--- config.mk ---
export PLATFORM = ihp-sg13g2
export DESIGN_NAME = mem_access_unit_flat
export DESIGN_NICKNAME = d
export VERILOG_FILES = /design/src/rtl/lsu_pkg.sv /design/src/rtl/mem_access_unit_if.sv /design/src/rtl/lsu_align.sv /design/src/rtl/mem_access_unit.sv /design/src/flat_wrapper.sv
export SDC_FILE = /design/constraint.sdc
export NUM_CORES = 1
export LEC_CHECK = 0
export BUFFER_PORTS_ARGS = -buffer_cell sg13g2_buf_2
export CORE_ASPECT_RATIO = 1.4
export CORE_MARGIN = 20
export CORE_UTILIZATION = 30
export CTS_CLUSTER_SIZE = 7
export DETAILED_ROUTE_END_ITERATION = 6
export SYNTH_ARGS = -nofsm -noshare
export SYNTH_HDL_FRONTEND = slang
export SYNTH_HIERARCHICAL = 1
export SYNTH_SLANG_ARGS = --single-unit
--- constraint.sdc ---
create_clock -name clk -period 3.28 [get_ports clk]
set_input_delay 0.656 -clock clk [delete_from_list [all_inputs] [get_ports clk]]
set_output_delay 0.656 -clock clk [all_outputs]
set_load 0.05 [all_outputs]
--- src/rtl/lsu_pkg.sv ---
// Shared definitions for the data-memory access unit: request size codes,
// the sequencing state encoding and the alignment rule applied at accept.
// Optional feature macro used by the unit: LSU_SUBWORD_EN.
package lsu_pkg;

    localparam logic [1:0] SZ_BYTE = 2'b00;
    localparam logic [1:0] SZ_HALF = 2'b01;
    localparam logic [1:0] SZ_WORD = 2'b10;

    typedef enum logic [1:0] {
        IDLE = 2'd0,
        RD   = 2'd1,
        WR   = 2'd2,
        RESP = 2'd3
    } state_t;

    // True when the size code is reserved or the address is not naturally aligned
    function automatic logic misaligned(input logic [1:0] size, input logic [1:0] lo);
        logic bad;
        case (size)
            SZ_BYTE: bad = 1'b0;
            SZ_HALF: bad = lo[0];
            SZ_WORD: bad = (lo != 2'b00);
            default: bad = 1'b1;
        endcase
        return bad;
    endfunction

endpackage

--- src/rtl/mem_access_unit_if.sv ---
// Bundle of the pipeline request/response signals and the word-wide data
// memory bus. The master modport is the access unit; the slave modport is
// the environment (pipeline driving requests, memory returning ReadData).
//
// Handshake: a request transfers on a rising clk edge where req_valid and
// req_ready are both high; req_ready is high only while the unit is idle.
// resp_valid is a single-cycle pulse with no backpressure, and err/resp_rdata
// are meaningful only in that cycle.
interface mem_access_unit_if;
    logic        req_valid;
    logic        req_ready;
    logic        req_write;
    logic [1:0]  req_size;
    logic        req_signed;
    logic [31:0] req_addr;
    logic [31:0] req_wdata;
    logic        resp_valid;
    logic [31:0] resp_rdata;
    logic        err;
    logic        MemRead;
    logic        MemWrite;
    logic [31:0] Address;
    logic [31:0] WriteData;
    logic [31:0] ReadData;

    modport master (
        input  req_valid, req_write, req_size, req_signed, req_addr, req_wdata, ReadData,
        output req_ready, resp_valid, resp_rdata, err, MemRead, MemWrite, Address, WriteData
    );

    modport slave (
        output req_valid, req_write, req_size, req_signed, req_addr, req_wdata, ReadData,
        input  req_ready, resp_valid, resp_rdata, err, MemRead, MemWrite, Address, WriteData
    );
endinterface

--- src/rtl/lsu_align.sv ---
// Little-endian lane handling for a word-only memory: extracts a byte or
// halfword from a read word with sign/zero extension, and merges store data
// into the selected lane of an old word for read-modify-write.
module lsu_align
    import lsu_pkg::*;
(
    input  logic [31:0] rdata,
    input  logic [1:0]  addr_lo,
    input  logic [1:0]  size,
    input  logic        sign_ext,
    input  logic [31:0] wdata,
    output logic [31:0] load_data,
    output logic [31:0] merge_data
);
    logic [4:0]  byte_shift;
    logic [4:0]  half_shift;
    logic [7:0]  lane_b;
    logic [15:0] lane_h;
    logic [31:0] lane_mask;
    logic [31:0] lane_data;
    logic        unused_wdata;

    // Halfword lanes are chosen by addr[1] alone; addr[0] is rejected upstream
    assign byte_shift   = {addr_lo, 3'b000};
    assign half_shift   = {addr_lo[1], 4'b0000};
    assign unused_wdata = &{1'b0, wdata[31:16]};

    // Load path: select the addressed lane and extend it to 32 bits
    always_comb begin
        lane_b = 8'(rdata >> byte_shift);
        lane_h = 16'(rdata >> half_shift);
        case (size)
            SZ_BYTE: load_data = {{24{sign_ext & lane_b[7]}}, lane_b};
            SZ_HALF: load_data = {{16{sign_ext & lane_h[15]}}, lane_h};
            default: load_data = rdata;
        endcase
    end

    // Store path: replace only the addressed lane of the old word
    always_comb begin
        case (size)
            SZ_BYTE: begin
                lane_mask = 32'h0000_00FF << byte_shift;
                lane_data = {24'd0, wdata[7:0]} << byte_shift;
            end
            SZ_HALF: begin
                lane_mask = 32'h0000_FFFF << half_shift;
                lane_data = {16'd0, wdata[15:0]} << half_shift;
            end
            default: begin
                lane_mask = 32'hFFFF_FFFF;
                lane_data = wdata;
            end
        endcase
        merge_data = (rdata & ~lane_mask) | (lane_data & lane_mask);
    end
endmodule

--- src/rtl/mem_access_unit.sv ---
// Initiator side of the word-addressed data memory. Takes one load/store at a
// time, drives registered MemRead/MemWrite strobes and returns a one-cycle
// response. Optional macro LSU_SUBWORD_EN enables byte/halfword accesses
// (loads by lane extraction, stores by read-modify-write); without it only
// word accesses are legal and smaller sizes complete with err.
module mem_access_unit
    import lsu_pkg::*;
#(
    parameter int MEM_WORDS = 1024
) (
    input  logic              clk,
    input  logic              reset,
    mem_access_unit_if.master bus,
    output state_t            dbg_state
);
    localparam logic [31:0] ADDR_LIMIT = 32'(MEM_WORDS * 4);

    state_t      state;
    logic        r_write;
    logic [1:0]  r_size;
    logic        r_signed;
    logic [31:0] r_addr;
    logic [31:0] r_wdata;
    logic        size_ok;
    logic        use_rmw;
    logic        acc_err;
    logic        unused_regs;

`ifdef LSU_SUBWORD_EN
    logic [31:0] rd_result;
    logic [31:0] wr_merged;

    assign size_ok     = (bus.req_size != 2'b11);
    assign use_rmw     = (bus.req_size != SZ_WORD);
    assign unused_regs = &{1'b0, r_addr[31:2]};

    lsu_align u_align (
        .rdata      (bus.ReadData),
        .addr_lo    (r_addr[1:0]),
        .size       (r_size),
        .sign_ext   (r_signed),
        .wdata      (r_wdata),
        .load_data  (rd_result),
        .merge_data (wr_merged)
    );
`else
    assign size_ok     = (bus.req_size == SZ_WORD);
    assign use_rmw     = 1'b0;
    assign unused_regs = &{1'b0, r_write, r_size, r_signed, r_addr, r_wdata};
`endif

    assign acc_err       = !size_ok
                         || misaligned(bus.req_size, bus.req_addr[1:0])
                         || (bus.req_addr >= ADDR_LIMIT);
    assign bus.req_ready = (state == IDLE);
    assign dbg_state     = state;

    // Request sequencing: accept, strobe the memory once, pulse the response
    always_ff @(posedge clk) begin
        if (reset) begin
            state          <= IDLE;
            r_write        <= 1'b0;
            r_size         <= 2'b00;
            r_signed       <= 1'b0;
            r_addr         <= 32'd0;
            r_wdata        <= 32'd0;
            bus.resp_valid <= 1'b0;
            bus.resp_rdata <= 32'd0;
            bus.err        <= 1'b0;
            bus.MemRead    <= 1'b0;
            bus.MemWrite   <= 1'b0;
            bus.Address    <= 32'd0;
            bus.WriteData  <= 32'd0;
        end else begin
            case (state)
                IDLE: begin
                    if (bus.req_valid) begin
                        r_write  <= bus.req_write;
                        r_size   <= bus.req_size;
                        r_signed <= bus.req_signed;
                        r_addr   <= bus.req_addr;
                        r_wdata  <= bus.req_wdata;
                        if (acc_err) begin
                            state          <= RESP;
                            bus.resp_valid <= 1'b1;
                            bus.err        <= 1'b1;
                            bus.resp_rdata <= 32'd0;
                        end else begin
                            bus.Address <= {bus.req_addr[31:2], 2'b00};
                            if (!bus.req_write || use_rmw) begin
                                state       <= RD;
                                bus.MemRead <= 1'b1;
                            end else begin
                                state         <= WR;
                                bus.MemWrite  <= 1'b1;
                                bus.WriteData <= bus.req_wdata;
                            end
                        end
                    end
                end
                RD: begin
                    bus.MemRead <= 1'b0;
`ifdef LSU_SUBWORD_EN
                    if (r_write) begin
                        state         <= WR;
                        bus.MemWrite  <= 1'b1;
                        bus.WriteData <= wr_merged;
                    end else begin
                        state          <= RESP;
                        bus.resp_valid <= 1'b1;
                        bus.err        <= 1'b0;
                        bus.resp_rdata <= rd_result;
                    end
`else
                    state          <= RESP;
                    bus.resp_valid <= 1'b1;
                    bus.err        <= 1'b0;
                    bus.resp_rdata <= bus.ReadData;
`endif
                end
                WR: begin
                    bus.MemWrite   <= 1'b0;
                    state          <= RESP;
                    bus.resp_valid <= 1'b1;
                    bus.err        <= 1'b0;
                    bus.resp_rdata <= 32'd0;
                end
                RESP: begin
                    bus.resp_valid <= 1'b0;
                    bus.err        <= 1'b0;
                    state          <= IDLE;
                end
                default: state <= IDLE;
            endcase
        end
    end
endmodule

--- src/flat_wrapper.sv ---
// flat-port wrapper written by rule: the top's interface ports become plain ports
module mem_access_unit_flat import lsu_pkg::*;
#(
    parameter int MEM_WORDS = 1024
)
  (clk, reset, dbg_state, bus_req_valid, bus_req_write, bus_req_size, bus_req_signed, bus_req_addr, bus_req_wdata, bus_ReadData, bus_req_ready, bus_resp_valid, bus_resp_rdata, bus_err, bus_MemRead, bus_MemWrite, bus_Address, bus_WriteData);
  mem_access_unit_if bus_i ();
  input  logic clk;
  input  logic reset;
  output state_t dbg_state;
  input wire logic [$bits(bus_i.req_valid)-1:0] bus_req_valid;
  input wire logic [$bits(bus_i.req_write)-1:0] bus_req_write;
  input wire logic [$bits(bus_i.req_size)-1:0] bus_req_size;
  input wire logic [$bits(bus_i.req_signed)-1:0] bus_req_signed;
  input wire logic [$bits(bus_i.req_addr)-1:0] bus_req_addr;
  input wire logic [$bits(bus_i.req_wdata)-1:0] bus_req_wdata;
  input wire logic [$bits(bus_i.ReadData)-1:0] bus_ReadData;
  output wire logic [$bits(bus_i.req_ready)-1:0] bus_req_ready;
  output wire logic [$bits(bus_i.resp_valid)-1:0] bus_resp_valid;
  output wire logic [$bits(bus_i.resp_rdata)-1:0] bus_resp_rdata;
  output wire logic [$bits(bus_i.err)-1:0] bus_err;
  output wire logic [$bits(bus_i.MemRead)-1:0] bus_MemRead;
  output wire logic [$bits(bus_i.MemWrite)-1:0] bus_MemWrite;
  output wire logic [$bits(bus_i.Address)-1:0] bus_Address;
  output wire logic [$bits(bus_i.WriteData)-1:0] bus_WriteData;
  assign bus_i.req_valid = bus_req_valid;
  assign bus_i.req_write = bus_req_write;
  assign bus_i.req_size = bus_req_size;
  assign bus_i.req_signed = bus_req_signed;
  assign bus_i.req_addr = bus_req_addr;
  assign bus_i.req_wdata = bus_req_wdata;
  assign bus_i.ReadData = bus_ReadData;
  assign bus_req_ready = bus_i.req_ready;
  assign bus_resp_valid = bus_i.resp_valid;
  assign bus_resp_rdata = bus_i.resp_rdata;
  assign bus_err = bus_i.err;
  assign bus_MemRead = bus_i.MemRead;
  assign bus_MemWrite = bus_i.MemWrite;
  assign bus_Address = bus_i.Address;
  assign bus_WriteData = bus_i.WriteData;
  mem_access_unit #(.MEM_WORDS(MEM_WORDS)) u_core (.clk(clk), .reset(reset), .bus(bus_i), .dbg_state(dbg_state));
endmodule
==> flow_metrics.py, run 1 <==
metrics = {
    "clock_tree": {
        "cts_setup_buffers": 0,
        "numCtsBuffers": 17,
        "cts_tree": "done",
        "cts_resized": 0,
        "cts_num_sinks": 100,
        "max-clock-path-buffers": 2,
        "insertion_delay_ps": 300,
        "clk_pin_slew_ps": 30,
        "holdBufCountCts": 0,
        "htreeDepth": 4,
        "root_buffer": "buf_8",
    },
    "sta": {
        "max-slew-margin-rel": 0.787,
        "hold_violations": 0,
        "period_share": 0.563,
        "worst_slew_pin_slew_ps": 535,
        "drv_slew": 0,
        "clock_skew_ps": 4.23,
        "setup-tns-final_ps": 0,
        "fmax_ghz": 0.541,
        "rsz0062_at_grt": "no",
        "finalCriticalPeriod_ps": 1850,
        "setup_viol": 0,
        "drv_fanout": 1,
        "setup_ws_ps": 1430,
    },
    "place": {
        "place_ws_ps": 1050,
        "numPortBuffers": 202,
        "place_hpwl_um": 18100,
        "placed_cell_area_um2": 11900,
        "gp_congestion": 0.573,
        "placed_cells": 873,
    },
    "die": {
        "dieWidth_um": 191,
        "n_tap_cell": 0,
        "die_area_um2": 47900,
        "ios": 206,
        "core-area_um2": 31200,
        "die_y_um": 251,
        "initial_utilization": 0.305,
        "num_rows": 55,
    },
    "yosys": {
        "seq_area_frac_synth": 0.514,
        "synth_warnings": 4,
        "ys_types": 30,
        "synth_ff_type": "dfrbpq_1",
        "syn_avg_cell_area_um2": 17.1,
        "netlist_area_um2": 9540,
        "ys_ff_latch": 100,
        "syn_inst": 559,
    },
    "power": {
        "total_power_mw": 3.05,
        "intPower_mw": 2.50,
        "seqPwrFrac": 0.556,
        "p_comb_frac": 0.073,
        "ir_drop_v": 0.00355,
        "power_leakage_nw": 1220,
        "power-per-cell-area_nw_per_um2": 239,
        "clock_power_share": 0.371,
        "p_sw_mw": 0.541,
        "p_sw_frac": 0.177,
    },
    "worst_setup_path": {
        "cp_top_family": "simple AND/OR/NAND/NOR gates",
        "cp_num_buf_inv": 3,
        "critPathLaunchType": "input port",
        "cp-end-kind": "flip-flop",
        "crit_start": "bus_req_addr[25]",
        "cp_slowest_cell": "and4_1",
        "worstPathArrival_ps": 2020,
        "required_ps": 3460,
        "worstReg2RegStart": "u_core/dbg_state[1]",
        "crit_path_frequent_cell": "buf_2",
        "crit_type": "input port to flip-flop",
        "crit_chain": "buf_2 -> or4_1 -> nor4_2 -> and4_1 -> buf_2 -> buf_1 -> mux2_1",
        "max_stage_delay_ps": 350,
        "cp_max_fo": 8,
    },
    "route": {
        "dr.pass1.iters": 4,
        "drt-wirelength-per-cell_um": 24.8,
        "drt_iter0_markers": 148,
        "via_per_inst": 4.98,
        "finalWirelength_um": 22400,
        "route.detailed.drc": 0,
        "via_count": 4495,
        "antenna_left": 0,
    },
    "global_routing": {
        "grt_pass1_wl_um": 33500,
        "track_usage": 0.0625,
        "grt_max_degree": 17,
        "antenna_found_initial": 0,
        "overflow": 0,
        "first_global_vias": 4802,
    },
    "hold_path": {
        "worstHoldStart": "u_core/bus.Address[14]",
        "worstHoldPathType": "flip-flop to flip-flop",
    },
    "finish": {
        "drive_gt1_frac": 0.247,
        "fin_cells": 902,
        "diodes": 0,
        "area_growth_syn_to_layout_pct": 33.7,
        "finalNetCount": 995,
        "design_area_um2": 12800,
    },
    "run": {
        "maxCapViolations": 0,
    },
    "status": {
        "violations": "fanout limit",
        "outcome": "complete, but fails checks",
    },
}
[registers in the layout, summed over array words and instances, names as in the netlist]
name,cells
u_core/bus.WriteData,32
u_core/bus.resp_rdata,32
u_core/bus.Address,30
u_core/bus.MemRead,1
u_core/dbg_state,2
u_core/bus.err,1
u_core/bus.MemWrite,1
u_core/bus.resp_valid,1
[per-layer routing]
metal,global-route usage,wire length [µm],share of wire
Metal4,0,183,0.0082
Metal3,0.102,10400,0.46
Metal5,0,0,0
Metal2,0.154,11800,0.53
[placed cells by master, fill, tap and decap left out, types with 2 or more instances in the layout]
cell / n
buf_2: 203
dfrbpq_1: 100
tiehi: 100
nor2b_1: 84
inv_1: 69
buf_1: 66
nor3_1: 52
mux2_1: 42
nand2_1: 37
nand4_1: 34
nand3b_1: 32
nand3_1: 32
buf_16: 16
nor4_1: 5
nor2_1: 5
o21ai_1: 5
and2_1: 3
a21oi_1: 3
nand2b_1: 2
and4_1: 2
tielo: 2
[kinds of logic after synthesis]
| family | after synthesis | share of synthesized area |
|---|---|---|
| muxes | 42 | 0.0799 |
| buffers and inverters | 112 | 0.100 |
| AOI/OAI and AO/OA | 10 | 0.0103 |
| other | 2 | 0.00152 |
| and+or+nand+nor | 293 | 0.295 |
| DFF | 100 | 0.514 |
[power groups by stage]
| stage | combinational [mW] | clock [mW] | sequential [mW] |
|---|---|---|---|
| after floorplan | 0.103 | 0 | 1.74 |
| after global routing | 0.243 | 1.21 | 1.69 |
| final | 0.222 | 1.13 | 1.69 |
| after detailed placement | 0.221 | 0 | 1.71 |
| after global placement | 0.219 | 0 | 1.71 |
| after CTS | 0.222 | 1.17 | 1.69 |
[cells in the mapped netlist (2+ instances only)]
cell / number / area (µm²)
dfrbpq_1: 100 / 4900
nor4_1: 5 / 54.4
nor2_1: 5 / 36.3
buf_8: 2 / 47.2
nand3_1: 32 / 290
nor3_1: 52 / 472
nand3b_1: 32 / 406
buf_4: 6 / 87.1
buf_16: 4 / 181
nor2b_1: 84 / 762
buf_1: 34 / 247
nand4_1: 34 / 370
o21ai_1: 5 / 45.4
inv_1: 57 / 310
mux2_1: 42 / 762
nand2_1: 37 / 269
a21oi_1: 3 / 27.2
and2_1: 3 / 27.2
buf_2: 9 / 81.6
nand2b_1: 2 / 18.1
and4_1: 2 / 29.0
[worst paths after layout]
path	to	slack [ps]	cells past startpoint
setup / recovery	u_core/bus.WriteData[12]	1430	7
hold / removal	u_core/bus.Address[14]	270	2
setup reg to reg	u_core/bus.resp_rdata[16]	1580	9
hold reg to reg	u_core/bus.Address[14]	270	2
[area by class of cell]
cell class,count,area (µm²)
multi-input cells,345,3670
tie cells,102,740
fillers,1975,18500
clock inverters,12,65.3
inverters,57,310
repair buffers,269,2320
clock buffers,17,749
flip-flops and latches,100,4900
[tightest hold or removal path, stage by stage, from the launching register on]
cell	delay, ps
dfrbpq_1	180
inv_1	30
nor3_1	30
[metrics by stage]
step | hold slack (ps) | utilization
after floorplan | 402 | -
after global placement | 264 | 0.382
after detailed placement | 265 | 0.382
after CTS | 277 | 0.408
after global routing | 286 | 0.408
final | 272 | 0.408
No activity file was read; power rests on OpenSTA's default activity.
==> inputs of run 2 (changes only) <==
==> constraint.sdc (replaced) <==
create_clock -name clk -period 1.6 [get_ports clk]
set_input_delay 0.32 -clock clk [delete_from_list [all_inputs] [get_ports clk]]
set_output_delay 0.32 -clock clk [all_outputs]
set_load 0.05 [all_outputs]
==> run 2 against run 1 <==
  * The flow still finishes with violations (fanout limit)
  * Critical path depth down 3
  * Global-route usage up 0.18 points
  * Register-to-register slack worse by 1200 ps
  * Count of clock-buffer cells in the layout unchanged
  * Combinational power up 120%
  * Routed wire length up 2.0%
  * Sequential share of layout area down 1.2 points
  * Cell count up 2.4%
  * Largest power group unchanged
  * Design area up 3.2%
  * Hold slack worse by 60 ps
==> flow_metrics.py, run 2 (same netlist as run 1, synthesis figures left out) <==
metrics = {
    "status": {
        "outcome": "complete, but fails checks",
        "violations": "fanout limit",
    },
    "power": {
        "ir_drop_v": 0.00589,
        "power_leakage_nw": 1210,
        "power-per-cell-area_nw_per_um2": 476,
    },
    "die": {
        "dieWidth_um": 191,
        "num_rows": 55,
        "die_y_um": 251,
        "initial_utilization": 0.305,
        "die_area_um2": 47900,
        "core-area_um2": 31200,
        "n_tap_cell": 0,
        "ios": 206,
    },
    "worst_setup_path": {
        "max_stage_delay_ps": 280,
        "worstReg2RegStart": "u_core/dbg_state[1]",
        "r2r-end": "u_core/bus.resp_rdata[20]",
        "endpoint": "bus_req_ready",
        "worstPathArrival_ps": 1120,
        "cp-end-kind": "output pin",
        "required_ps": 1280,
        "cp_slowest_cell": "dfrbpq_1",
        "crit_chain": "or2_1 -> buf_1 -> inv_1 -> buf_2",
        "cp_top_family": "buffers and inverters",
        "crit_start": "u_core/dbg_state[1]",
        "worst-r2r-cell-count": 6,
        "cp_max_fo": 8,
        "cp_num_buf_inv": 3,
        "crit_type": "flip-flop to output pin",
        "rrSetupSlack_ps": 340,
        "worst-path-stages": 4,
        "critPathLaunchType": "flip-flop",
    },
    "place": {
        "place_ws_ps": 42.8,
        "place_hpwl_um": 18600,
        "gp_congestion": 0.572,
        "placed_cell_area_um2": 12300,
        "placed_cells": 895,
        "numPortBuffers": 202,
    },
    "hold_path": {
        "worstHoldPathType": "input port to flip-flop",
    },
    "route": {
        "dr.pass1.iters": 4,
        "finalWirelength_um": 22800,
        "via_count": 4629,
        "drt-wirelength-per-cell_um": 24.7,
        "via_per_inst": 5.01,
        "metal4_wirelength_um": 391,
        "antenna_left": 0,
        "metal2_length_um": 12100,
        "route.detailed.drc": 0,
        "wl_metal3_um": 10300,
        "drt_iter0_markers": 172,
        "top_layer_used": "Metal4",
    },
    "sta": {
        "setup-tns-final_ps": 0,
        "hold_violations": 0,
        "clock_skew_ps": 5.38,
        "rsz0062_at_grt": "no",
        "period_share": 0.899,
        "drv_fanout": 1,
        "setup_viol": 0,
        "fmax_ghz": 0.695,
        "setup_ws_ps": 162,
        "finalCriticalPeriod_ps": 1440,
        "drv_slew": 0,
        "max-slew-margin-rel": 0.899,
        "worst_slew_pin_slew_ps": 254,
    },
    "global_routing": {
        "grt_pass1_wl_um": 34400,
        "antenna_found_initial": 0,
        "grt_max_degree": 17,
        "track_usage": 0.0644,
        "first_global_vias": 4886,
        "overflow": 0,
    },
    "finish": {
        "drive_gt1_frac": 0.266,
        "regArea_um2": 4900,
        "diodes": 0,
        "mostFrequentLayoutCells": "buf_2 (211), dfrbpq_1 (100), tiehi (100), nor2b_1 (84), inv_1 (69)",
        "post-route-util": 0.421,
        "layout_commonest_cell": "buf_2",
        "top_regs": "u_core/bus.WriteData: 32 flops, u_core/bus.resp_rdata: 32 flops, u_core/bus.Address: 30 flops",
        "fin_cells": 924,
        "area_growth_syn_to_layout_pct": 38.0,
        "fillers": 1938,
        "design_area_um2": 13200,
        "multi_input_area_um2": 3670,
        "finalNetCount": 1017,
    },
    "clock_tree": {
        "cts_resized": 0,
        "root_buffer": "buf_8",
        "insertion_delay_ps": 300,
        "cts_tree": "done",
        "max-clock-path-buffers": 2,
        "clk_pin_slew_ps": 30,
        "htreeDepth": 4,
        "cts_setup_buffers": 0,
        "numCtsBuffers": 17,
        "cts_num_sinks": 100,
        "holdBufCountCts": 0,
    },
    "run": {
        "maxCapViolations": 0,
    },
}
-- run 2: changes by cell type in the layout (fill, tap and decap cells not counted), sizes merged --
cell / delta
buf: +22
-- run 2: power breakdown --
part	switching, mW	internal [mW]
Clock	0.793	1.52
Sequential	0.0262	3.44
Combinational	0.291	0.189
Total	1.11	5.15
-- run 2: worst min-delay path by stage --
stage | cells past startpoint | endpoint | startpoint | slack, ps
floorplan | 2 | u_core/bus.Address[12] | u_core/bus.Address[12] | 400
global placement | 2 | u_core/bus.Address[24] | u_core/bus.Address[24] | 260
detailed placement | 2 | u_core/bus.Address[24] | u_core/bus.Address[24] | 270
CTS | 3 | u_core/bus.resp_rdata[6] | bus_ReadData[6] | 190
global route | 3 | u_core/bus.resp_rdata[9] | bus_ReadData[9] | 190
finish | 3 | u_core/bus.resp_rdata[3] | bus_ReadData[3] | 210
-- run 2: layout make-up --
class	instances	area share
clock buffers	17	0.0569
clock inverters	12	0.00496
inverters	57	0.0236
multi-input cells	345	0.279
flip-flops and latches	100	0.372
tie cells	102	0.0563
repair buffers	291	0.207
-- run 2: routing by layer --
layer | vias up | global-route usage
Metal5 | - | 0
Metal1 | 2570 | -
Metal2 | 2009 | 0.162
Metal3 | 50 | 0.102
Metal4 | 0 | 0
-- run 2: worst reg2reg max path: stages (launching register included) --
cell and delay (ps):
dfrbpq_1 260, or2_1 190, buf_1 190, buf_1 180
nor3_1 120, nand4_1 150, nand3_1 70
-- run 2: metrics by stage --
stage,power [mW],hold WS (ps)
after floorplan,3.78,402
after global placement,3.97,262
after detailed placement,3.98,265
after CTS,6.33,185
after global routing,6.46,185
final,6.26,212
==> inputs of run 3 (changes only) <==
--- a/config.mk
+++ b/config.mk
@@ -5,6 +5,7 @@
 export SDC_FILE = /design/constraint.sdc
 export NUM_CORES = 1
 export LEC_CHECK = 0
+export ABC_AREA = 1
 export BUFFER_PORTS_ARGS = -buffer_cell sg13g2_buf_2
 export CORE_ASPECT_RATIO = 1.4
 export CORE_MARGIN = 20
==> run 3 against run 2 <==
  * The run still ends with fanout limit unresolved
  * Global-route usage is 0.29 points higher
  * Highest routed layer unchanged
  * Maximum frequency is 6.8% higher
  * Synthesized cell count is 1.6% lower
  * Core utilization is 1.2 points higher
  * Routed wire length is 4.4% lower
  * Worst setup slack better by 91 ps
  * Die area is 8.1% lower
  * Flip-flop and latch count stayed put
==> flow_metrics.py, run 3 <==
metrics = {
    "sta": {
        "drv_fanout": 1,
        "rsz0062_at_grt": "no",
        "worst_slew_pin_slew_ps": 362,
        "hold_violations": 0,
        "max-slew-margin-rel": 0.855,
        "setup_viol": 0,
        "clock_skew_ps": 2.85,
        "setup-tns-final_ps": 0,
        "drv_slew": 0,
        "holdWs_ps": 205,
        "setup_ws_ps": 253,
        "period_share": 0.842,
        "finalCriticalPeriod_ps": 1350,
        "fmax_ghz": 0.742,
    },
    "clock_tree": {
        "cts_tree": "done",
        "insertion_delay_ps": 290,
        "cts_num_sinks": 100,
        "root_buffer": "buf_8",
        "clk_pin_slew_ps": 30,
        "numCtsBuffers": 17,
        "max-clock-path-buffers": 2,
        "cts_setup_buffers": 0,
        "htreeDepth": 4,
    },
    "yosys": {
        "ys_types": 23,
        "syn_avg_cell_area_um2": 15.6,
        "synthTopCellsByCount": "nand2_1 (130), nor2_1 (105), dfrbpq_1 (100)",
        "yosys.area.top_type": "dfrbpq_1",
        "seq_area_frac_synth": 0.570,
        "ys_ff_latch": 100,
        "synth_top_area_frac": 0.570,
        "synth_ff_type": "dfrbpq_1",
        "synth_warnings": 4,
        "yosys-top-cells-area": "dfrbpq_1 (57%), nand2_1 (11%), nor2_1 (8.9%), nand3_1 (4.3%), a21oi_1 (3.7%)",
        "yosysMostFrequentCell": "nand2_1",
        "syn_inst": 550,
        "netlist_area_um2": 8590,
    },
    "place": {
        "placed_cells": 872,
        "placed_cell_area_um2": 11300,
        "numPortBuffers": 202,
        "place_ws_ps": 0.941,
        "place_hpwl_um": 18300,
        "gp_congestion": 0.547,
    },
    "worst_setup_path": {
        "cp_num_buf_inv": 4,
        "cp_top_family": "buffers and inverters",
        "cp_slowest_cell": "dfrbpq_1",
        "crit_type": "flip-flop to flip-flop",
        "cp_max_fo": 8,
        "crit_path_frequent_cell": "buf_2",
        "required_ps": 1770,
        "critPathLaunchType": "flip-flop",
        "max_stage_delay_ps": 220,
        "crit_chain": "nor2_2 -> inv_1 -> nor2b_1 -> buf_2 -> buf_1 -> buf_2 -> nand3_1 -> a21oi_1",
        "cp-end-kind": "flip-flop",
        "worstPathArrival_ps": 1510,
    },
    "power": {
        "p_sw_mw": 1.24,
        "p_comb_frac": 0.103,
        "p_sw_frac": 0.191,
        "ir_drop_v": 0.00423,
        "total_power_mw": 6.50,
        "seqPwrFrac": 0.544,
        "clock_power_share": 0.353,
        "power-per-cell-area_nw_per_um2": 535,
        "intPower_mw": 5.26,
        "power_leakage_nw": 1050,
    },
    "global_routing": {
        "first_global_vias": 4543,
        "grt_max_degree": 17,
        "antenna_found_initial": 0,
        "track_usage": 0.0672,
        "grt_pass1_wl_um": 32400,
        "overflow": 0,
    },
    "finish": {
        "fin_cells": 901,
        "finalNetCount": 994,
        "layout_commonest_cell": "buf_2",
        "post-route-util": 0.434,
        "area_growth_syn_to_layout_pct": 41.4,
        "drive_gt1_frac": 0.266,
        "design_area_um2": 12100,
        "top_regs": "u_core/bus.WriteData: 32 flops, u_core/bus.resp_rdata: 32 flops, u_core/bus.Address: 30 flops",
        "mostFrequentLayoutCells": "buf_2 (215), nand2_1 (130), nor2_1 (105), dfrbpq_1 (100), tiehi (100)",
        "diodes": 0,
        "fillers": 1764,
    },
    "route": {
        "via_count": 4353,
        "finalWirelength_um": 21800,
        "antenna_left": 0,
        "dr.pass1.iters": 4,
        "drt-wirelength-per-cell_um": 24.2,
        "drt_iter0_markers": 130,
        "via_per_inst": 4.83,
        "route.detailed.drc": 0,
    },
    "die": {
        "core-area_um2": 28000,
        "n_tap_cell": 0,
        "die_y_um": 240,
        "initial_utilization": 0.307,
        "dieWidth_um": 183,
        "num_rows": 52,
        "ios": 206,
        "die_area_um2": 44000,
    },
    "status": {
        "violations": "fanout limit",
        "outcome": "complete, but fails checks",
    },
    "hold_path": {
        "worstHoldPathType": "input port to flip-flop",
    },
    "run": {
        "maxCapViolations": 0,
    },
}
[run 3: cell types whose count changed in the layout (fill, tap and decap cells not counted), moves of 18 or more]
cell	delta
a21oi_1	+32
and3_1	+20
buf_1	-18
inv_1	-41
mux2_1	-42
nand2_1	+93
nand3b_1	-30
nor2_1	+100
nor2b_1	-74
nor3_1	-41
[run 3: what timing repair did]
item	CTS	global route
setup endpoints to repair	0	3
endpoints found under the hold margin	0	0
gates resized for setup	0	1
hold buffers	0	0
[run 3: worst paths after layout]
kind                           from                  endpoint  slack (ps)  cells past startpoint
max             u_core/dbg_state[0]  u_core/bus.WriteData[31]         250                      8
min reg2reg  u_core/bus.Address[28]    u_core/bus.Address[28]         280                      1
min                           reset    u_core/bus.Address[10]         210                      2
max reg2reg     u_core/dbg_state[0]  u_core/bus.WriteData[31]         250                      8
[run 3: power by group through the flow]
stage          logic (mW)  registers [mW]  clock network [mW]
6_report            0.670            3.54                2.29
5_1_grt             0.745            3.54                2.44
4_1_cts             0.676            3.54                2.36
3_5_place_dp        0.674            3.57                   0
3_3_place_gp        0.669            3.57                   0
2_1_floorplan       0.271            3.72                   0
[run 3: area by class of cell]
type                       instances  area (µm²)  area share
clock buffer                      17         749      0.0617
clock inverter                    12        65.3     0.00538
inverter                          16        87.1     0.00717
multi-input combinational        387        3220       0.265
sequential                       100        4900       0.403
tie                              102         740      0.0609
timing repair buffer             267        2380       0.196
[run 3: kinds of logic after synthesis]
| family | count (synthesis) | synth area share |
|---|---|---|
| other | 2 | 0.00169 |
| buffers and inverters | 61 | 0.0528 |
| AND/OR/NAND/NOR | 351 | 0.337 |
| AO/OA/AOI/OAI | 36 | 0.0380 |
| flip-flops | 100 | 0.570 |
[run 3: per-layer routing]
layer / share of wire / global-route usage / routed length [µm]
Metal2: 0.57 / 0.182 / 12500
Metal4: 0.015 / 0 / 325
Metal3: 0.41 / 0.0968 / 9010
Metal5: 0 / 0 / 0
[run 3: worst reg2reg max path, stage by stage (launching register included)]
cell	delay (ps)
dfrbpq_1	220
nor2_2	140
inv_1	90
nor2b_1	130
buf_2	160
buf_1	120
buf_2	150
nand3_1	130
a21oi_1	90
